The PDK used here is IHP SG13G2 with a modified .lib file: the timing, capacitance and power values were changed, while the .lef, .gds and wire RC files are unchanged. All results below are for the modified .lib, and differ from what the original PDK gives.

<file path="config.mk">
export PLATFORM = ihp-sg13g2
export DESIGN_NAME = mem_arbiter_flat
export DESIGN_NICKNAME = d
export VERILOG_FILES = /design/src/rtl/mem_arb_pkg.sv /design/src/rtl/mem_arbiter_if.sv /design/src/rtl/mem_arb_outstanding_ctr.sv /design/src/rtl/mem_arbiter.sv /design/src/flat_wrapper.sv
export SDC_FILE = /design/constraint.sdc
export NUM_CORES = 1
export LEC_CHECK = 0
export ABC_CLOCK_PERIOD_IN_PS = 1100
export BUFFER_PORTS_ARGS = -buffer_cell sg13g2_buf_2
export CORE_MARGIN = 24
export CORE_UTILIZATION = 35
export DETAILED_ROUTE_END_ITERATION = 6
export LIB_FILES = /design/modified/sg13g2_stdcell_typ_1p20V_25C.lib
export PLACE_DENSITY = 0.89
export SETUP_SLACK_MARGIN = 0.02
export SLEW_MARGIN = 20
export SYNTH_ARGS = -nofsm -noshare
export SYNTH_HDL_FRONTEND = slang
export SYNTH_SLANG_ARGS = --single-unit
</file>
<file path="constraint.sdc">
create_clock -name i_clk -period 1.1 [get_ports i_clk]
set_clock_uncertainty 0.2 [all_clocks]
set_input_delay 0.165 -clock i_clk [delete_from_list [all_inputs] [get_ports i_clk]]
set_output_delay 0.165 -clock i_clk [all_outputs]
set_load 0.02 [all_outputs]
</file>
<file path="src/rtl/mem_arb_pkg.sv">
// mem_arb_pkg: shared definitions for the two-port memory arbiter.
//   - FSM state encoding (ARB_IDLE / ARB_OWN / ARB_DRAIN)
//   - port ids (PORT_I, PORT_D)
//   - ctr_width(): width of the outstanding-read counter
package mem_arb_pkg;

    localparam logic [1:0] ARB_IDLE  = 2'd0;
    localparam logic [1:0] ARB_OWN   = 2'd1;
    localparam logic [1:0] ARB_DRAIN = 2'd2;

    localparam logic PORT_I = 1'b0;
    localparam logic PORT_D = 1'b1;

    // One extra bit so the counter can hold MAX_OUTSTANDING itself.
    function automatic int ctr_width(input int max_out);
        return $clog2(max_out) + 1;
    endfunction

endpackage

</file>
<file path="src/rtl/mem_arbiter_if.sv">
// mem_arbiter_if: bus bundle between the two caches, the arbiter and memory.
//   pi_* : instruction-cache port (req/ren/wen/addr/wdata in, ready/rdata/valid out)
//   pd_* : data-cache port, same shape
//   mem_*: backing memory (addr/ren/wen/wdata out, ready/rdata/valid in)
//   err  : sticky protocol error
// Modports: slave = arbiter view, master = caches + memory view.
interface mem_arbiter_if;
    logic        pi_req, pi_ren, pi_wen;
    logic [31:0] pi_addr, pi_wdata;
    logic        pi_ready, pi_valid;
    logic [31:0] pi_rdata;

    logic        pd_req, pd_ren, pd_wen;
    logic [31:0] pd_addr, pd_wdata;
    logic        pd_ready, pd_valid;
    logic [31:0] pd_rdata;

    logic [31:0] mem_addr, mem_wdata;
    logic        mem_ren, mem_wen;
    logic        mem_ready, mem_valid;
    logic [31:0] mem_rdata;

    logic        err;

    modport slave (
        input  pi_req, pi_ren, pi_wen, pi_addr, pi_wdata,
        output pi_ready, pi_valid, pi_rdata,
        input  pd_req, pd_ren, pd_wen, pd_addr, pd_wdata,
        output pd_ready, pd_valid, pd_rdata,
        output mem_addr, mem_wdata, mem_ren, mem_wen,
        input  mem_ready, mem_valid, mem_rdata,
        output err
    );

    modport master (
        output pi_req, pi_ren, pi_wen, pi_addr, pi_wdata,
        input  pi_ready, pi_valid, pi_rdata,
        output pd_req, pd_ren, pd_wen, pd_addr, pd_wdata,
        input  pd_ready, pd_valid, pd_rdata,
        input  mem_addr, mem_wdata, mem_ren, mem_wen,
        output mem_ready, mem_valid, mem_rdata,
        input  err
    );
endinterface

</file>
<file path="src/rtl/mem_arb_outstanding_ctr.sv">
// mem_arb_outstanding_ctr: up/down counter of reads accepted by memory but
// not yet answered.
//   i_clk, i_rst : clock, synchronous active-high reset
//   inc          : read accepted this cycle
//   dec          : response returned this cycle (ignored when empty)
//   count        : current count
//   full / empty : count == MAX_OUTSTANDING / count == 0
//   empty_next   : count will be 0 after this edge
module mem_arb_outstanding_ctr
    import mem_arb_pkg::*;
#(
    parameter  int MAX_OUTSTANDING = 4,
    localparam int CW = ctr_width(MAX_OUTSTANDING)
) (
    input  logic          i_clk,
    input  logic          i_rst,
    input  logic          inc,
    input  logic          dec,
    output logic [CW-1:0] count,
    output logic          full,
    output logic          empty,
    output logic          empty_next
);
    logic [CW-1:0] count_next;
    logic          dec_eff;

    // A response with nothing outstanding is spurious and must not underflow.
    assign dec_eff = dec & ~empty;

    always_comb begin
        count_next = count;
        if (inc && !dec_eff)      count_next = count + CW'(1);
        else if (!inc && dec_eff) count_next = count - CW'(1);
    end

    always_ff @(posedge i_clk) begin
        if (i_rst) count <= '0;
        else       count <= count_next;
    end

    assign full       = (count == CW'(MAX_OUTSTANDING));
    assign empty      = (count == '0);
    assign empty_next = (count_next == '0);

endmodule

</file>
<file path="src/rtl/mem_arbiter.sv">
// mem_arbiter: shares one word-granular memory port between the I-cache and
// the D-cache. One owner at a time; its beats pass straight to memory and
// in-order read responses are routed back to it. Ownership only moves once
// every outstanding read of the owner has returned.
//   i_clk, i_rst : clock, synchronous active-high reset
//   bus          : mem_arbiter_if.slave (cache ports, memory port, err)
// Build option: ARB_FIXED_PRIO_EN -- ties always go to port D instead of
// round-robin; the round-robin pointer then stays at its reset value.
module mem_arbiter
    import mem_arb_pkg::*;
#(
    parameter int MAX_OUTSTANDING = 4
) (
    input  logic          i_clk,
    input  logic          i_rst,
    mem_arbiter_if.slave  bus
);
    localparam int CW = ctr_width(MAX_OUTSTANDING);

    logic [1:0]    state, state_nx;
    logic          owner, owner_nx;   // current owner port id
    logic          ptr, ptr_nx;       // last owner; the other side wins a tie
    logic          err, err_set;
    logic          rel;

    logic          own_req, own_ren, own_wen, other_req;
    logic [31:0]   own_addr, own_wdata;
    logic          own_rdy, rd_acc, wr_acc, route;

    logic [CW-1:0] count;
    logic          full, empty, empty_next;

    assign own_req   = (owner == PORT_D) ? bus.pd_req   : bus.pi_req;
    assign own_ren   = (owner == PORT_D) ? bus.pd_ren   : bus.pi_ren;
    assign own_wen   = (owner == PORT_D) ? bus.pd_wen   : bus.pi_wen;
    assign own_addr  = (owner == PORT_D) ? bus.pd_addr  : bus.pi_addr;
    assign own_wdata = (owner == PORT_D) ? bus.pd_wdata : bus.pi_wdata;
    assign other_req = (owner == PORT_D) ? bus.pi_req   : bus.pd_req;

    // Ready depends only on state, counter and memory ready; a full counter
    // withholds ready, which is what saturates the count.
    assign own_rdy = (state == ARB_OWN) & bus.mem_ready & ~full & ~i_rst;
    assign rd_acc  = own_rdy & own_ren;
    assign wr_acc  = own_rdy & own_wen & ~own_ren;   // read wins a collision

    assign err_set = (own_rdy & own_ren & own_wen) | (bus.mem_valid & empty);

    mem_arb_outstanding_ctr #(.MAX_OUTSTANDING(MAX_OUTSTANDING)) u_ctr (
        .i_clk      (i_clk),
        .i_rst      (i_rst),
        .inc        (rd_acc),
        .dec        (bus.mem_valid),
        .count      (count),
        .full       (full),
        .empty      (empty),
        .empty_next (empty_next)
    );

    // State register
    always_ff @(posedge i_clk) begin
        if (i_rst) begin
            state <= ARB_IDLE;
            owner <= PORT_I;
            ptr   <= PORT_D;      // "last owner was D" so I wins the first tie
            err   <= 1'b0;
        end else begin
            state <= state_nx;
            owner <= owner_nx;
            ptr   <= ptr_nx;
            err   <= err | err_set;
        end
    end

    // Next state. Release is judged on the post-edge count so a port that
    // drains on its last response hands over on the very next cycle.
    always_comb begin
        state_nx = state;
        owner_nx = owner;
        ptr_nx   = ptr;
        rel      = 1'b0;
        case (state)
            ARB_IDLE: begin
                if (bus.pi_req || bus.pd_req) begin
                    state_nx = ARB_OWN;
`ifdef ARB_FIXED_PRIO_EN
                    owner_nx = bus.pd_req ? PORT_D : PORT_I;
`else
                    owner_nx = (bus.pi_req && bus.pd_req) ? ~ptr
                             : (bus.pd_req ? PORT_D : PORT_I);
`endif
                end
            end
            ARB_OWN: begin
                if (!own_req) begin
                    if (empty_next) rel      = 1'b1;
                    else            state_nx = ARB_DRAIN;
                end
            end
            ARB_DRAIN: begin
                if (empty_next) rel = 1'b1;
            end
            default: state_nx = ARB_IDLE;
        endcase

        if (rel) begin
`ifndef ARB_FIXED_PRIO_EN
            ptr_nx = owner;
`endif
            if (other_req) begin
                state_nx = ARB_OWN;
                owner_nx = ~owner;
`ifdef ARB_FIXED_PRIO_EN
                // A D owner that re-raised req during drain keeps the tie.
                if (owner == PORT_D && own_req) owner_nx = PORT_D;
`endif
            end else begin
                state_nx = ARB_IDLE;
            end
        end
    end

    // Outputs
    always_comb begin
        route         = (state != ARB_IDLE) & ~i_rst;
        bus.pi_ready  = own_rdy & (owner == PORT_I);
        bus.pd_ready  = own_rdy & (owner == PORT_D);
        bus.mem_ren   = rd_acc;
        bus.mem_wen   = wr_acc;
        bus.mem_addr  = (state == ARB_OWN && !i_rst) ? own_addr  : '0;
        bus.mem_wdata = (state == ARB_OWN && !i_rst) ? own_wdata : '0;
        // Responses with nothing outstanding are dropped.
        bus.pi_valid  = route & bus.mem_valid & ~empty & (owner == PORT_I);
        bus.pd_valid  = route & bus.mem_valid & ~empty & (owner == PORT_D);
        bus.pi_rdata  = (route && owner == PORT_I) ? bus.mem_rdata : '0;
        bus.pd_rdata  = (route && owner == PORT_D) ? bus.mem_rdata : '0;
        bus.err       = err;
    end

endmodule
</file>
<file path="src/flat_wrapper.sv">
// flat-port wrapper written by rule: the top's interface ports become plain ports
module mem_arbiter_flat import mem_arb_pkg::*;
#(
    parameter int MAX_OUTSTANDING = 4
)
  (i_clk, i_rst, bus_pi_req, bus_pi_ren, bus_pi_wen, bus_pi_addr, bus_pi_wdata, bus_pi_ready, bus_pi_valid, bus_pi_rdata, bus_pd_req, bus_pd_ren, bus_pd_wen, bus_pd_addr, bus_pd_wdata, bus_pd_ready, bus_pd_valid, bus_pd_rdata, bus_mem_addr, bus_mem_wdata, bus_mem_ren, bus_mem_wen, bus_mem_ready, bus_mem_valid, bus_mem_rdata, bus_err);
  mem_arbiter_if bus_i ();
  input  logic i_clk;
  input  logic i_rst;
  input wire logic [$bits(bus_i.pi_req)-1:0] bus_pi_req;
  input wire logic [$bits(bus_i.pi_ren)-1:0] bus_pi_ren;
  input wire logic [$bits(bus_i.pi_wen)-1:0] bus_pi_wen;
  input wire logic [$bits(bus_i.pi_addr)-1:0] bus_pi_addr;
  input wire logic [$bits(bus_i.pi_wdata)-1:0] bus_pi_wdata;
  output wire logic [$bits(bus_i.pi_ready)-1:0] bus_pi_ready;
  output wire logic [$bits(bus_i.pi_valid)-1:0] bus_pi_valid;
  output wire logic [$bits(bus_i.pi_rdata)-1:0] bus_pi_rdata;
  input wire logic [$bits(bus_i.pd_req)-1:0] bus_pd_req;
  input wire logic [$bits(bus_i.pd_ren)-1:0] bus_pd_ren;
  input wire logic [$bits(bus_i.pd_wen)-1:0] bus_pd_wen;
  input wire logic [$bits(bus_i.pd_addr)-1:0] bus_pd_addr;
  input wire logic [$bits(bus_i.pd_wdata)-1:0] bus_pd_wdata;
  output wire logic [$bits(bus_i.pd_ready)-1:0] bus_pd_ready;
  output wire logic [$bits(bus_i.pd_valid)-1:0] bus_pd_valid;
  output wire logic [$bits(bus_i.pd_rdata)-1:0] bus_pd_rdata;
  output wire logic [$bits(bus_i.mem_addr)-1:0] bus_mem_addr;
  output wire logic [$bits(bus_i.mem_wdata)-1:0] bus_mem_wdata;
  output wire logic [$bits(bus_i.mem_ren)-1:0] bus_mem_ren;
  output wire logic [$bits(bus_i.mem_wen)-1:0] bus_mem_wen;
  input wire logic [$bits(bus_i.mem_ready)-1:0] bus_mem_ready;
  input wire logic [$bits(bus_i.mem_valid)-1:0] bus_mem_valid;
  input wire logic [$bits(bus_i.mem_rdata)-1:0] bus_mem_rdata;
  output wire logic [$bits(bus_i.err)-1:0] bus_err;
  assign bus_i.pi_req = bus_pi_req;
  assign bus_i.pi_ren = bus_pi_ren;
  assign bus_i.pi_wen = bus_pi_wen;
  assign bus_i.pi_addr = bus_pi_addr;
  assign bus_i.pi_wdata = bus_pi_wdata;
  assign bus_pi_ready = bus_i.pi_ready;
  assign bus_pi_valid = bus_i.pi_valid;
  assign bus_pi_rdata = bus_i.pi_rdata;
  assign bus_i.pd_req = bus_pd_req;
  assign bus_i.pd_ren = bus_pd_ren;
  assign bus_i.pd_wen = bus_pd_wen;
  assign bus_i.pd_addr = bus_pd_addr;
  assign bus_i.pd_wdata = bus_pd_wdata;
  assign bus_pd_ready = bus_i.pd_ready;
  assign bus_pd_valid = bus_i.pd_valid;
  assign bus_pd_rdata = bus_i.pd_rdata;
  assign bus_mem_addr = bus_i.mem_addr;
  assign bus_mem_wdata = bus_i.mem_wdata;
  assign bus_mem_ren = bus_i.mem_ren;
  assign bus_mem_wen = bus_i.mem_wen;
  assign bus_i.mem_ready = bus_mem_ready;
  assign bus_i.mem_valid = bus_mem_valid;
  assign bus_i.mem_rdata = bus_mem_rdata;
  assign bus_err = bus_i.err;
  mem_arbiter #(.MAX_OUTSTANDING(MAX_OUTSTANDING)) u_core (.i_clk(i_clk), .i_rst(i_rst), .bus(bus_i));
endmodule
</file>
<file path="ihp-sg13g2_excerpts/config.mk">
# Excerpt of ihp-sg13g2/config.mk
# The design's config.mk overrides what is set with ?=.
export DONT_USE_CELLS += \
sg13g2_lgcp_1 \
sg13g2_sighold \
sg13g2_slgcp_1 \
sg13g2_dfrbp_2
export MIN_ROUTING_LAYER    ?= Metal2
export MAX_ROUTING_LAYER    ?= Metal5
</file>
<file path="ihp-sg13g2_excerpts/tech.lef">
# Excerpt of ihp-sg13g2/lef/sg13g2_tech.lef
LAYER Metal2
  TYPE ROUTING ;
  DIRECTION VERTICAL ;
  PITCH 0.48 ;
  WIDTH 0.20 ;
END Metal2
LAYER Metal3
  TYPE ROUTING ;
  DIRECTION HORIZONTAL ;
  PITCH 0.42 ;
  WIDTH 0.20 ;
END Metal3
LAYER Metal4
  TYPE ROUTING ;
  DIRECTION VERTICAL ;
  PITCH 0.48 ;
  WIDTH 0.20 ;
END Metal4
LAYER Metal5
  TYPE ROUTING ;
  DIRECTION HORIZONTAL ;
  PITCH 0.42 ;
  WIDTH 0.20 ;
END Metal5
# Excerpt of ihp-sg13g2/lef/sg13g2_stdcell.lef
SITE CoreSite
  CLASS CORE ;
  SIZE 0.48 BY 3.78 ;
END CoreSite
</file>
<file path="ihp-sg13g2_excerpts/setRC.tcl">
# Excerpt of ihp-sg13g2/setRC.tcl
# Resistance in kohm and capacitance in pF, per um of wire. Final timing uses extracted values instead.
set_layer_rc -layer Metal2 -resistance 2.53519E-03 -capacitance 1.69121E-04
set_layer_rc -layer Metal3 -resistance 1.54329E-03 -capacitance 1.82832E-04
set_layer_rc -layer Metal4 -resistance 6.31424E-04 -capacitance 1.66454E-04
set_layer_rc -layer Metal5 -resistance 6.84051E-04 -capacitance 8.57431E-05
set_wire_rc -signal -resistance 2.07259E-03 -capacitance 1.73072E-04
set_wire_rc -clock -resistance 2.48603E-03 -capacitance 1.44812E-04
</file>
<file path="ihp-sg13g2_excerpts/modified/cells.lib">
/* modified .lib (not the original values) */
/* An excerpt, not the whole library; the values are the modified ones that the flow read. Cells:
   for some kinds of gate, the type with the most instances after synthesis of run 1. It also covers
   part of the worst setup path after layout of run 1. Delay tables are given for some arcs of that
   path, cut to the rows and columns near its slews and loads. Where several tables fit an arc's
   edges, the slowest sets its delay; tables that set no delay on this path are left out. Further
   tables are examples, with their first few index points only. Everything else is left out. */
/* /design/modified/sg13g2_stdcell_typ_1p20V_25C.lib (modified) */
library (sg13g2_stdcell_typ_1p20V_25C) {
  delay_model : table_lookup;
  capacitive_load_unit (1,pf);
  leakage_power_unit : "1pW";
  time_unit : "1ns";
  voltage_unit : "1V";
  nom_voltage : 1.2;
  power_lut_template (POWER_7x7ds1) {
    variable_1 : input_transition_time;
    variable_2 : total_output_net_capacitance;
  }
  lu_table_template (TIMING_DELAY_7x7ds1) {
    variable_1 : input_net_transition;
    variable_2 : total_output_net_capacitance;
  }
  cell (sg13g2_a21oi_1) {
    area : 9.072;
    cell_leakage_power : 114.477;
    pin (Y) {
      direction : "output";
      function : "!((A1*A2)+B1)";
      timing () {
        related_pin : "A1";
        timing_sense : negative_unate;
        timing_type : combinational;
        cell_rise (TIMING_DELAY_7x7ds1) {
          index_1 ("0.0186, 0.0966, 0.174");
          index_2 ("0.001, 0.0234, 0.039");
          values ( \
            "0.0337753, 0.128666, 0.19349", \
            "0.0523064, 0.152037, 0.217166", \
            "0.0624504, 0.171685, 0.237643" \
          );
        }
      }
      internal_power () {
        related_pin : "B1";
        rise_power (POWER_7x7ds1) {
          index_1 ("0.0186, 0.0966, 0.174");
          index_2 ("0.001, 0.0234");
          values ( \
            "0.00257959, 0.00309428", \
            "0.00251122, 0.00280801", \
            "0.00268836, 0.00271996" \
          );
        }
      }
    }
    pin (A1) {
      direction : "input";
      capacitance : 0.0020796;
    }
    pin (A2) {
      direction : "input";
      capacitance : 0.00210415;
    }
    pin (B1) {
      direction : "input";
      capacitance : 0.00198602;
    }
  }
  cell (sg13g2_and2_1) {
    area : 9.072;
    cell_leakage_power : 239.441;
    pin (X) {
      direction : "output";
      function : "(A*B)";
      internal_power () {
        related_pin : "B";
        rise_power (POWER_7x7ds1) {
          index_1 ("0.0186, 0.0966, 0.174");
          index_2 ("0.001, 0.0234");
          values ( \
            "0.0074695, 0.00785422", \
            "0.00723385, 0.00757823", \
            "0.00719092, 0.00747799" \
          );
        }
      }
    }
    pin (A) {
      direction : "input";
      capacitance : 0.00188149;
    }
    pin (B) {
      direction : "input";
      capacitance : 0.00187673;
    }
  }
  cell (sg13g2_and3_1) {
    area : 12.7008;
    pin (X) {
      direction : "output";
      function : "(A*B*C)";
      timing () {
        related_pin : "C";
        timing_sense : positive_unate;
        timing_type : combinational;
        cell_fall (TIMING_DELAY_7x7ds1) {
          index_1 ("0.0186, 0.0966");
          index_2 ("0.001, 0.0234");
          values ( \
            "0.0622123, 0.115027", \
            "0.0968382, 0.1503" \
          );
        }
      }
    }
    pin (A) {
      direction : "input";
      capacitance : 0.00187643;
    }
    pin (B) {
      direction : "input";
      capacitance : 0.00186066;
    }
    pin (C) {
      direction : "input";
      capacitance : 0.00186664;
    }
  }
  cell (sg13g2_buf_1) {
    area : 7.2576;
    cell_leakage_power : 155.547;
    pin (X) {
      direction : "output";
      function : "A";
      timing () {
        related_pin : "A";
        timing_sense : positive_unate;
        timing_type : combinational;
        cell_fall (TIMING_DELAY_7x7ds1) {
          index_1 ("0.0186, 0.0966");
          index_2 ("0.001, 0.0234");
          values ( \
            "0.030565, 0.0625768", \
            "0.0495792, 0.0824389" \
          );
        }
      }
    }
    pin (A) {
      direction : "input";
      capacitance : 0.00192388;
    }
  }
  cell (sg13g2_dfrbpq_1) {
    area : 48.9888;
    cell_leakage_power : 638.145;
    pin (Q) {
      direction : "output";
      function : "IQ";
    }
    pin (CLK) {
      direction : "input";
      capacitance : 0.00202187;
    }
    pin (D) {
      direction : "input";
      capacitance : 0.00103632;
    }
    pin (RESET_B) {
      direction : "input";
      capacitance : 0.00371326;
    }
    ff (IQ,IQN) {
      clear : "RESET_B'";
      clocked_on : "CLK";
      next_state : "D";
    }
  }
  cell (sg13g2_dfrbpq_2) {
    area : 50.8032;
    pin (Q) {
      direction : "output";
      function : "IQ";
      timing () {
        related_pin : "CLK";
        timing_sense : non_unate;
        timing_type : rising_edge;
        cell_fall (TIMING_DELAY_7x7ds1) {
          index_1 ("0.0186, 0.0966");
          index_2 ("0.001, 0.0468");
          values ( \
            "0.140109, 0.192502", \
            "0.171673, 0.224006" \
          );
        }
      }
    }
    pin (CLK) {
      direction : "input";
      capacitance : 0.00202871;
    }
    pin (D) {
      direction : "input";
      capacitance : 0.00103899;
    }
    pin (RESET_B) {
      direction : "input";
      capacitance : 0.00374543;
    }
    ff (IQ,IQN) {
      clear : "RESET_B'";
      clocked_on : "CLK";
      next_state : "D";
    }
  }
  cell (sg13g2_inv_1) {
    area : 5.4432;
    cell_leakage_power : 58.593;
    pin (Y) {
      direction : "output";
      function : "!(A)";
      timing () {
        related_pin : "A";
        timing_sense : negative_unate;
        timing_type : combinational;
        cell_rise (TIMING_DELAY_7x7ds1) {
          index_1 ("0.0186, 0.0966, 0.174");
          index_2 ("0.001, 0.0234, 0.039");
          values ( \
            "0.0193308, 0.0798031, 0.120449", \
            "0.0374434, 0.119736, 0.162001", \
            "0.0464917, 0.151368, 0.198563" \
          );
        }
      }
    }
    pin (A) {
      direction : "input";
      capacitance : 0.00186384;
    }
  }
  cell (sg13g2_mux2_1) {
    area : 18.144;
    cell_leakage_power : 229.095;
    pin (X) {
      direction : "output";
      function : "(!S*A0)+(S*A1)";
      timing () {
        related_pin : "S";
        timing_sense : negative_unate;
        timing_type : combinational;
        when : "(A0 * !A1)";
        cell_rise (TIMING_DELAY_7x7ds1) {
          index_1 ("0.0186, 0.0966");
          index_2 ("0.001, 0.0234, 0.039");
          values ( \
            "0.108628, 0.173716, 0.214778", \
            "0.139931, 0.205116, 0.246192" \
          );
        }
      }
    }
    pin (A0) {
      direction : "input";
      capacitance : 0.002002;
    }
    pin (A1) {
      direction : "input";
      capacitance : 0.00207692;
    }
    pin (S) {
      direction : "input";
      capacitance : 0.00363622;
    }
  }
  cell (sg13g2_nand2b_1) {
    area : 9.072;
    cell_leakage_power : 246.947;
    pin (Y) {
      direction : "output";
      function : "!(!A_N*B)";
    }
    pin (A_N) {
      direction : "input";
      capacitance : 0.0017489;
    }
    pin (B) {
      direction : "input";
      capacitance : 0.00235979;
    }
  }
  cell (sg13g2_nand4_1) {
    area : 10.8864;
    pin (Y) {
      direction : "output";
      function : "!(A*B*C*D)";
      timing () {
        related_pin : "B";
        timing_sense : negative_unate;
        timing_type : combinational;
        cell_fall (TIMING_DELAY_7x7ds1) {
          index_1 ("0.0186, 0.0966");
          index_2 ("0.001, 0.0234");
          values ( \
            "0.0427339, 0.149519", \
            "0.0582627, 0.168735" \
          );
        }
      }
    }
    pin (A) {
      direction : "input";
      capacitance : 0.0022394;
    }
    pin (B) {
      direction : "input";
      capacitance : 0.00234807;
    }
    pin (C) {
      direction : "input";
      capacitance : 0.00236267;
    }
    pin (D) {
      direction : "input";
      capacitance : 0.00233949;
    }
  }
  cell (sg13g2_nor2_1) {
    area : 7.2576;
    cell_leakage_power : 120.239;
    pin (Y) {
      direction : "output";
      function : "!(A+B)";
      internal_power () {
        related_pin : "B";
        rise_power (POWER_7x7ds1) {
          index_1 ("0.0186, 0.0966, 0.174");
          index_2 ("0.001, 0.0234, 0.039");
          values ( \
            "0.00206115, 0.00244667, 0.00244898", \
            "0.00198418, 0.00221294, 0.00224572", \
            "0.00212636, 0.00219253, 0.0022101" \
          );
        }
      }
    }
    pin (A) {
      direction : "input";
      capacitance : 0.00258458;
    }
    pin (B) {
      direction : "input";
      capacitance : 0.0024812;
    }
  }
  cell (sg13g2_nor2_2) {
    area : 10.8864;
    pin (Y) {
      direction : "output";
      function : "!(A+B)";
      timing () {
        related_pin : "B";
        timing_sense : negative_unate;
        timing_type : combinational;
        cell_fall (TIMING_DELAY_7x7ds1) {
          index_1 ("0.0186, 0.0966");
          index_2 ("0.001, 0.0234, 0.039");
          values ( \
            "0.0122494, 0.0295184, 0.040334", \
            "0.0239526, 0.0539709, 0.0678528" \
          );
        }
      }
    }
    pin (A) {
      direction : "input";
      capacitance : 0.00493282;
    }
    pin (B) {
      direction : "input";
      capacitance : 0.00476367;
    }
  }
  cell (sg13g2_o21ai_1) {
    area : 9.072;
    cell_leakage_power : 249.481;
    pin (Y) {
      direction : "output";
      function : "!((A1+A2)*B1)";
      timing () {
        related_pin : "A1";
        timing_sense : negative_unate;
        timing_type : combinational;
        cell_rise (TIMING_DELAY_7x7ds1) {
          index_1 ("0.0186, 0.0966");
          index_2 ("0.001, 0.0234, 0.039");
          values ( \
            "0.0648363, 0.216918, 0.321054", \
            "0.0924879, 0.248351, 0.352762" \
          );
        }
      }
    }
    pin (A1) {
      direction : "input";
      capacitance : 0.00236009;
    }
    pin (A2) {
      direction : "input";
      capacitance : 0.00233842;
    }
    pin (B1) {
      direction : "input";
      capacitance : 0.00224674;
    }
  }
  cell (sg13g2_or2_1) {
    area : 9.072;
    cell_leakage_power : 111.448;
    pin (X) {
      direction : "output";
      function : "(A+B)";
      timing () {
        related_pin : "A";
        timing_sense : positive_unate;
        timing_type : combinational;
        cell_rise (TIMING_DELAY_7x7ds1) {
          index_1 ("0.0186, 0.0966");
          index_2 ("0.001, 0.0234, 0.039");
          values ( \
            "0.0400204, 0.0868621, 0.1177", \
            "0.0664066, 0.11362, 0.144495" \
          );
        }
      }
    }
    pin (A) {
      direction : "input";
      capacitance : 0.00232062;
    }
    pin (B) {
      direction : "input";
      capacitance : 0.00215929;
    }
  }
  cell (sg13g2_tiehi) {
    area : 7.2576;
    cell_leakage_power : 60.3887;
    pin (L_HI) {
      direction : "output";
      function : "1";
    }
  }
  cell (sg13g2_xnor2_1) {
    area : 14.5152;
    cell_leakage_power : 323.313;
    pin (Y) {
      direction : "output";
      function : "!(A^B)";
      timing () {
        related_pin : "A";
        timing_sense : non_unate;
        timing_type : combinational;
        cell_rise (TIMING_DELAY_7x7ds1) {
          index_1 ("0.0186, 0.0966, 0.174");
          index_2 ("0.001, 0.0234");
          values ( \
            "0.0543961, 0.186415", \
            "0.0819378, 0.218583", \
            "0.0990472, 0.246367" \
          );
        }
      }
    }
    pin (A) {
      direction : "input";
      capacitance : 0.00444121;
    }
    pin (B) {
      direction : "input";
      capacitance : 0.00401976;
    }
  }
}
</file>
(results with the modified .lib)
# --- Cells and area after synthesis of run 1, for the excerpt's cell types ---
synth_cell_usage:
  columns: ["cell", "n", "total_area_um2"]
  rows:
  - ["and2_1", 129, 1170.3]
  - ["nor2_1", 77, 558.8]
  - ["a21oi_1", 68, 616.9]
  - ["buf_1", 30, 217.7]
  - ["dfrbpq_1", 8, 391.9]
  - ["mux2_1", 6, 108.9]
  - ["nand2b_1", 6, 54.4]
  - ["inv_1", 5, 27.2]
  - ["o21ai_1", 4, 36.3]
  - ["nand4_1", 2, 21.8]
  - ["xnor2_1", 1, 14.5]
  - ["and3_1", 1, 12.7]
  - ["nor2_2", 1, 10.9]
  - ["or2_1", 1, 9.1]
  - ["tiehi", 1, 7.3]
  - ["other types (8)", 25, 244.9]
  - ["total", 365, 3503.5]

# --- Slew, load and delay along the final worst setup path of run 1 ---
# Extracted parasitics: loads include the wires, and delays are computed at the effective capacitance, not at the whole load.
layout_launch:
  path_kind: "flip-flop to flip-flop"
  launch_clock_arrival_ns: 0.0897
layout_path_arcs:
  columns: ["cell", "pins", "edges", "input_wire_delay_ns", "input_transition_ns", "load_cap_pF", "cell_delay_ns", "t_out_ns"]
  rows:
  - ["dfrbpq_2", "CLK -> Q", "rise -> fall", 0.0000, 0.0195, 0.0160, 0.1576, 0.2472]
  - ["mux2_1", "S -> X", "fall -> rise", 0.0002, 0.0315, 0.0077, 0.1332, 0.3807]
  - ["nand4_1", "B -> Y", "rise -> fall", 0.0001, 0.0444, 0.0067, 0.0755, 0.4563]
  - ["mux2_1", "S -> X", "fall -> rise", 0.0001, 0.0665, 0.0097, 0.1530, 0.6094]
  - ["nor2_2", "B -> Y", "rise -> fall", 0.0001, 0.0513, 0.0098, 0.0260, 0.6356]
  - ["buf_1", "A -> X", "fall -> fall", 0.0001, 0.0193, 0.0102, 0.0438, 0.6794]
  - ["and3_1", "C -> X", "fall -> fall", 0.0002, 0.0232, 0.0084, 0.0818, 0.7613]
  - ["nor4_2", "B -> Y", "fall -> rise", 0.0001, 0.0334, 0.0056, 0.0861, 0.8475]
layout_capture:
  arrival_time_ns: 0.8476
  required_ns: 0.8820
  path_slack_ns: 0.0344

(results with the modified .lib)
==> impl_results.md, run 1 <==
* Number of fill cells at around 500
* Vias in the first global route at 3486
* Final setup viols at 0
* Dpl cells at 703
* CTS max path bufs at 2
* Max Clock Freq at 938 MHz
* Sequential Power Share at 0.224
* Final WL at 20.6 mm
* Pins Over Slew Limit at 0
* Sequential-to-total area share from yosys stat at 0.112
* Capturing point of the worst reg2reg path: u_core.owner
* Gr busiest metal: Metal2
* Synth unique cells at 23
* Share of cells above drive strength 1 at 0.489
* Simple logic cell fraction of the synthesized area at 0.573
* Tot Pwr at 1.46 mW
* P_sw at 0.556 mW
* GR Util Metal2 at 0.290
* Iter 0 DRT Violations at between 200 and 300
* PD cells at 215 mW/mm²
* Die width at 148 µm
* Hold Crit Depth at 2
* Clk Latency, worst-skew pair at 0.09 ns
* Die height at 148 µm
* Setup WS pre-CTS at about 0.033 ns
* Finished Core Util at 0.723
* Via/cell ratio at 5.11
* Compound-Gate Fraction of Synth Area at 0.208
* IO Count at 305
* Status: complete, no violations
* Initial Utilization at 0.371
* Antenna-violating nets left at 0
* CTS tree: done
* Dpl hpwl at 18.3 mm
* Root buffer cell: buf_4
* Fin cells at 711
* Switching part of the total at 0.379
* DR vias at 3636
* HP Class: register to register
* Final #Nets at 883
* Measured slew at the worst slew-check pin at 0.108 ns
* Placement Cell Area at 0.00652 mm²
* Synthesized area at 0.00350 mm²
* Post-layout min period at between 1 and 1.5 ns
* I/O Buffers at roughly 300
* Most frequent cells in the layout: 323 x buf_2, 129 x and2_1, 76 x nor2_1
* Syn Inst Count at 365
* Ys Warns at 1
* Commonest non-fill, non-tap cell in the layout: buf_2
* Largest net degree at the start of global routing at 9
* WHS at 0.0263 ns
* Metal3 usage at 0.181
* FF-to-FF path depth at 7
* Pre-Repair DR Iteration Count at 4
* RSZ-0062 raised after global routing: true
* VDD IR-drop max at 3.39 mV
* Design area at 0.00682 mm²
* Relative slew slack at 0.957
* First-pass GRT wire length at approximately 27 mm
* WP data arrival at 0.85 ns
* Setup crit end kind: register
* Antenna cells at 0
* Hold path startpoint: u_core.bus.err
* R2r setup slk at 0.03 ns
* Antenna violations before repair at 0
* Logic gate share of total power at 0.671
* Row cnt at 25
* Total die area at about 0.022 mm²
* Main combinational cell family by area after synthesis: simple AND/OR/NAND/NOR gates
* TritonCTS Sinks at 8
* Routing usage on Metal4 at 0.000210
* Max Cap Viol at 0
* Xor and xnor area share after synthesis at 0.00414
* Worst EP required at 0.88 ns
* Max-fanout violation count at 0
* #FFs+latches synth at 8
* Mux cell area share after synthesis at 0.0311
* Final worst setup slack at 0.0344 ns
* Synthesized area per cell at 9.60 µm²
* Worst setup SP type: register
* Setup Total Neg Slack at 0 ns
* Reg-to-reg startpoint: u_core.owner
* DRC viols at 0
* Clock share of power at 0.105
* Internal power at 0.909 mW
* Top FF cell, synth: dfrbpq_1
* Wire per inst at 28.9 µm
* # H-tree levels at 1
* Worst-path fanout max at 2
* Tcrit/Tclk final at 0.969
* Leak at 273 nW
* GRT Total Usage at 0.115
* Hold EP: u_core.bus.err
* N_taps at 0
* Worst setup path class: register to register
* Worst-path clk slew at 0.02 ns
* RD Place Congestion at 0.663
* Core ar. at about 0.0094 mm²
* Layout area overhead at 94.7%
* GR Overflow Total at 0
* Endpoints failing hold at 0
* CTS Buf Count at 3
==> flip-flops by register name, summed over array words and instances (netlist names) <==
register	cells
u_core.state	2
u_core.bus.err	1
u_core.owner	1
u_core.u_ctr.count	3
u_core.ptr	1
==> worst max-delay path by stage <==
| stage | start | to | slack, ns | cells after the start |
|---|---|---|---|---|
| 6_report | u_core.owner | u_core.owner | 0.03 | 7 |
| 3_3_place_gp | bus_pd_ren | u_core.ptr | 0.07 | 7 |
| 3_5_place_dp | bus_pi_ren | u_core.ptr | 0.03 | 7 |
| 2_1_floorplan | u_core.owner | u_core.ptr | 0.07 | 6 |
| 5_1_grt | u_core.owner | u_core.owner | -0.008 | 7 |
| 4_1_cts | u_core.owner | bus_mem_wdata[12] | 0.02 | 8 |
==> repair_timing <==
action                     CTS  global route
pin swaps                    1             9
hold buffers                 0             0
hold endpoints to repair     0             0
setup buffers                0             5
setup endpoints to repair   62            90
gates resized for setup     15            34
==> cells in the mapped netlist, drive strengths merged (2+ instances only) <==
master  instances  share of area
a21o            2         0.0073
a21oi          68           0.18
a221oi          2         0.0083
a22oi           2         0.0062
and2          129           0.33
buf            30          0.062
dfrbpq          8           0.11
inv             5         0.0078
mux2            6          0.031
nand2           5          0.010
nand2b          6          0.016
nand3           6          0.016
nand4           2         0.0062
nor2           78           0.16
nor2b           2         0.0052
nor3            3         0.0078
nor4            3         0.0093
o21ai           4          0.010
==> worst max-delay path: stages, from the launching register on <==
cell,delay [ns]
dfrbpq_2,0.16
mux2_1,0.13
nand4_1,0.08
mux2_1,0.15
nor2_2,0.03
buf_1,0.04
and3_1,0.08
nor4_2,0.09
==> power groups by stage <==
stage                     combinational, mW  sequential (mW)  clock [mW]
after floorplan                       0.453            0.330           0
after global placement                0.873            0.328           0
after detailed placement              0.903            0.328           0
after CTS                             0.917            0.326       0.153
after global routing                   1.07            0.330       0.167
final                                 0.983            0.328       0.153
==> cell families (layout without fill, tap and decap cells) <==
| family | after synthesis | after routing |
|---|---|---|
| AND/OR/NAND/NOR | 236 | 236 |
| AO/OA/AOI/OAI | 78 | 78 |
| buffers and inverters | 35 | 374 |
| flip-flops | 8 | 8 |
| multiplexers | 6 | 6 |
| other | 1 | 8 |
| XOR/XNOR | 1 | 1 |
==> per-layer routing <==
layer | routed length, µm | vias to the layer above
Metal1 | - | 1872
Metal2 | 10900 | 1647
Metal3 | 9070 | 117
Metal4 | 540 | 0
Metal5 | 0 | -
==> cell type report <==
cell class | count | area [µm²] | area share
clock buffer | 3 | 43.5 | 0.00638
sequential | 8 | 394 | 0.0577
timing repair buffer | 366 | 3410 | 0.500
inverter | 5 | 29.0 | 0.00426
tie | 8 | 58.1 | 0.00851
multi-input combinational | 321 | 2890 | 0.424
No activity file was read; power rests on OpenSTA's default activity.
==> run 2: changes to the inputs <==
--- a/config.mk
+++ b/config.mk
@@ -5,6 +5,7 @@
 export SDC_FILE = /design/constraint.sdc
 export NUM_CORES = 1
 export LEC_CHECK = 0
+export ABC_AREA = 1
 export ABC_CLOCK_PERIOD_IN_PS = 1100
 export BUFFER_PORTS_ARGS = -buffer_cell sg13g2_buf_2
 export CORE_MARGIN = 24
(results with the modified .lib)
==> run 2 against run 1 <==
  * Core utilization is 2.5 points lower
  * Setup slack better by 0.026 ns
  * Count of clock-buffer cells in the layout stayed put
  * Highest routed layer unchanged
  * Critical endpoint is now u_core.state[0]
==> impl_results.md, run 2 <==
* Top FF cell, synth: dfrbpq_1
* Worst-path clk slew at 0.02 ns (about the same)
* Worst setup path class: register to register
* Core ar. at 0.00948 mm² (+0.48%)
* Measured slew at the worst slew-check pin at 0.0920 ns (-0.0159 ns)
* Final #Nets at 934 (+5.8%)
* TritonCTS Sinks at 8 (unchanged)
* Setup Total Neg Slack at 0 ns (unchanged)
* Share of cells above drive strength 1 at 0.436 (-0.0538)
* Vias in the first global route at 3484 (-0.057%)
* Tot Pwr at 1.70 mW (+16%)
* Most common cell in the synthesized netlist: nand2_1
* Die width at 148 µm (+0.23%)
* CTS tree: done
* R2r setup slk at 0.06 ns (+0.03 ns)
* Iter 0 DRT Violations at 267 (-0.37%)
* Most frequent cells in the layout: 313 x buf_2, 151 x nand2_1, 76 x nor2_1
* I/O Buffers at 304 (unchanged)
* Fin cells at 762 (+7.2%)
* Layout area overhead at 87.7%
* Post-layout min period at 1.04 ns (-0.0259 ns)
* Largest regs: u_core.u_ctr.count (3), u_core.state (2)
* FF-to-FF path depth at 14 (+7)
* Finished Core Util at 0.698 (-0.0247)
* Max Cap Viol at 0 (unchanged)
* Max-fanout violation count at 0 (unchanged)
* Dpl hpwl at 18.7 mm (+2.1%)
* PD cells at 257 mW/mm² (+20%)
* Status: complete, no violations
* CTS Buf Count at 3 (unchanged)
* Commonest non-fill, non-tap cell in the layout: buf_2
* Ys Warns at 1 (unchanged)
* Relative slew slack at 0.963 (+0.00635)
* Dpl cells at 755 (+7.4%)
* Final WL at 20.6 mm (about the same)
* Synthesized area at 0.00353 mm² (+0.67%)
* Reg-to-reg startpoint: u_core.state[1]
* N_taps at 0 (unchanged)
* Antenna-violating nets left at 0 (unchanged)
* Worst setup SP type: register
* Die height at 148 µm (+0.23%)
* Syn Inst Count at 421 (+15%)
* Leak at 268 nW (-1.7%)
* # H-tree levels at 1 (unchanged)
* Number of fill cells at 559 (+12%)
* DR vias at 3916 (+7.7%)
* Max reg flops at 3 (unchanged)
* VDD IR-drop max at 3.45 mV (+1.7%)
* Synth unique cells at 19 (-17%)
* Clk Latency, worst-skew pair at 0.09 ns (about the same)
* Via/cell ratio at 5.14 (+0.49%)
* Initial Utilization at 0.372 (+0.000711)
* WP data arrival at 0.83 ns (-0.02 ns)
* GRT Total Usage at 0.116 (+0.00163)
* Wire per inst at 27.0 µm (-6.7%)
* Largest cells by area after synthesis: nand2_1 31%, a21oi_1 18%, nor2_1 16%
* Critical path destination: u_core.state[0]
* Antenna cells at 0 (unchanged)
* Setup crit end kind: register
* Capturing point of the worst reg2reg path: u_core.state[0]
* Most flop-heavy register: u_core.u_ctr.count
* Root buffer cell: buf_4
* Area leader, netlist: nand2_1
* Tcrit/Tclk final at 0.945 (-0.0236)
* DRC viols at 0 (unchanged)
* Row cnt at 25 (unchanged)
* Pins Over Slew Limit at 0 (unchanged)
* RD Place Congestion at 0.658 (-0.74%)
* Total die area at 0.0220 mm² (+0.45%)
* Synthesized area per cell at 8.38 µm² (-13%)
* IO Count at 305 (unchanged)
* Max Clock Freq at 962 MHz (+2.5%)
* Largest net degree at the start of global routing at 9 (unchanged)
* Endpoints failing hold at 0 (unchanged)
* GR Overflow Total at 0 (unchanged)
* Worst EP required at 0.89 ns (about the same)
* Antenna violations before repair at 0 (unchanged)
* Sequential-to-total area share from yosys stat at 0.111 (-0.000750)
* First-pass GRT wire length at 27.7 mm (+1.7%)
* Worst-path fanout max at 4 (+2)
* Share of the synthesized area in the top cell type at 0.315 (-0.0192)
* Setup crit start: u_core.state[1]
* CTS max path bufs at 2 (unchanged)
* Pre-Repair DR Iteration Count at 5 (+1)
* Final setup viols at 0 (unchanged)
* Post-synth top cells: 153 x nand2_1, 77 x nor2_1, 71 x a21oi_1
* #FFs+latches synth at 8 (unchanged)
* RSZ-0062 raised after global routing: false
* HP Class: primary input to register
==> run 2: changes by cell type in the layout (fill, tap and decap cells not counted), sizes merged, moves of 5 or more <==
cell	before	now
nand2	5	153
and2	129	1
inv	5	46
mux2	6	0
buf	369	364
nand3	6	14
==> run 2: layout make-up <==
type                       count  area [µm²]  share of cell area
timing repair buffer         361        3190               0.482
multi-input combinational    336        2670               0.403
clock buffer                   3        43.5             0.00658
sequential                     8         397              0.0600
tie                            8        58.1             0.00877
inverter                      46         265              0.0400
==> run 2: power by group <==
part / total [mW] / switching, mW / internal, mW
logic: 1.19 / 0.683 / 0.504
clock network: 0.145 / 0.0548 / 0.0905
registers: 0.372 / 0.0222 / 0.350
==> run 2: kinds of logic after synthesis <==
kind of cell	share of synthesized area
compound gates	0.188
simple gates	0.564
buf+inv	0.135
flops	0.111
other cells	0.00206
==> run 2: worst max-delay path, stage by stage (launching register included) <==
cell and delay [ns]:
dfrbpq_2 0.15, inv_2 0.03, nand3_1 0.05, buf_2 0.05
nor2_2 0.04, nand3_1 0.08, nor2b_1 0.06, nor2_2 0.03
nand2_1 0.02, nor2_2 0.03, buf_1 0.04, nand4_1 0.03
nand2_1 0.04, nor3_1 0.07, nor2b_2 0.02
==> run 2: worst min path at each step <==
stage / from / endpoint / slack (ns) / cells after the start
5_1_grt: i_rst / u_core.state[1] / 0.02 / 4
4_1_cts: i_rst / u_core.ptr / 0.007 / 3
2_1_floorplan: i_rst / u_core.owner / 0.006 / 1
3_5_place_dp: u_core.bus.err / u_core.bus.err / 0.04 / 2
6_report: i_rst / u_core.ptr / 0.01 / 3
3_3_place_gp: u_core.ptr / u_core.ptr / 0.03 / 2
==> run 2: timing repair <==
| item | in CTS | in global routing |
|---|---|---|
| pin swaps | 1 | 7 |
| hold buffers | 0 | 0 |
| setup buffers | 1 | 3 |
| setup endpoints to repair | 74 | 97 |
| gates resized for setup | 3 | 16 |
==> run 2: stage by stage <==
step / hold WS (ns) / setup slack (ns) / area, µm²
3_5_place_dp: 0.0370 / 0.0367 / 6500
3_3_place_gp: 0.0310 / 0.0606 / 6500
6_report: 0.0107 / 0.0604 / 6620
2_1_floorplan: 0.00565 / 0.145 / 3580
5_1_grt: 0.0177 / 0.00427 / 6620
4_1_cts: 0.00731 / 0.0200 / 6560
==> run 2: metal layers <==
| metal | wire length (µm) | vias up | global-route usage |
|---|---|---|---|
| Metal4 | 947 | 0 | 0.00399 |
| Metal2 | 11900 | 1781 | 0.325 |
| Metal1 | - | 1971 | - |
| Metal3 | 7750 | 164 | 0.157 |
| Metal5 | 0 | - | 0 |
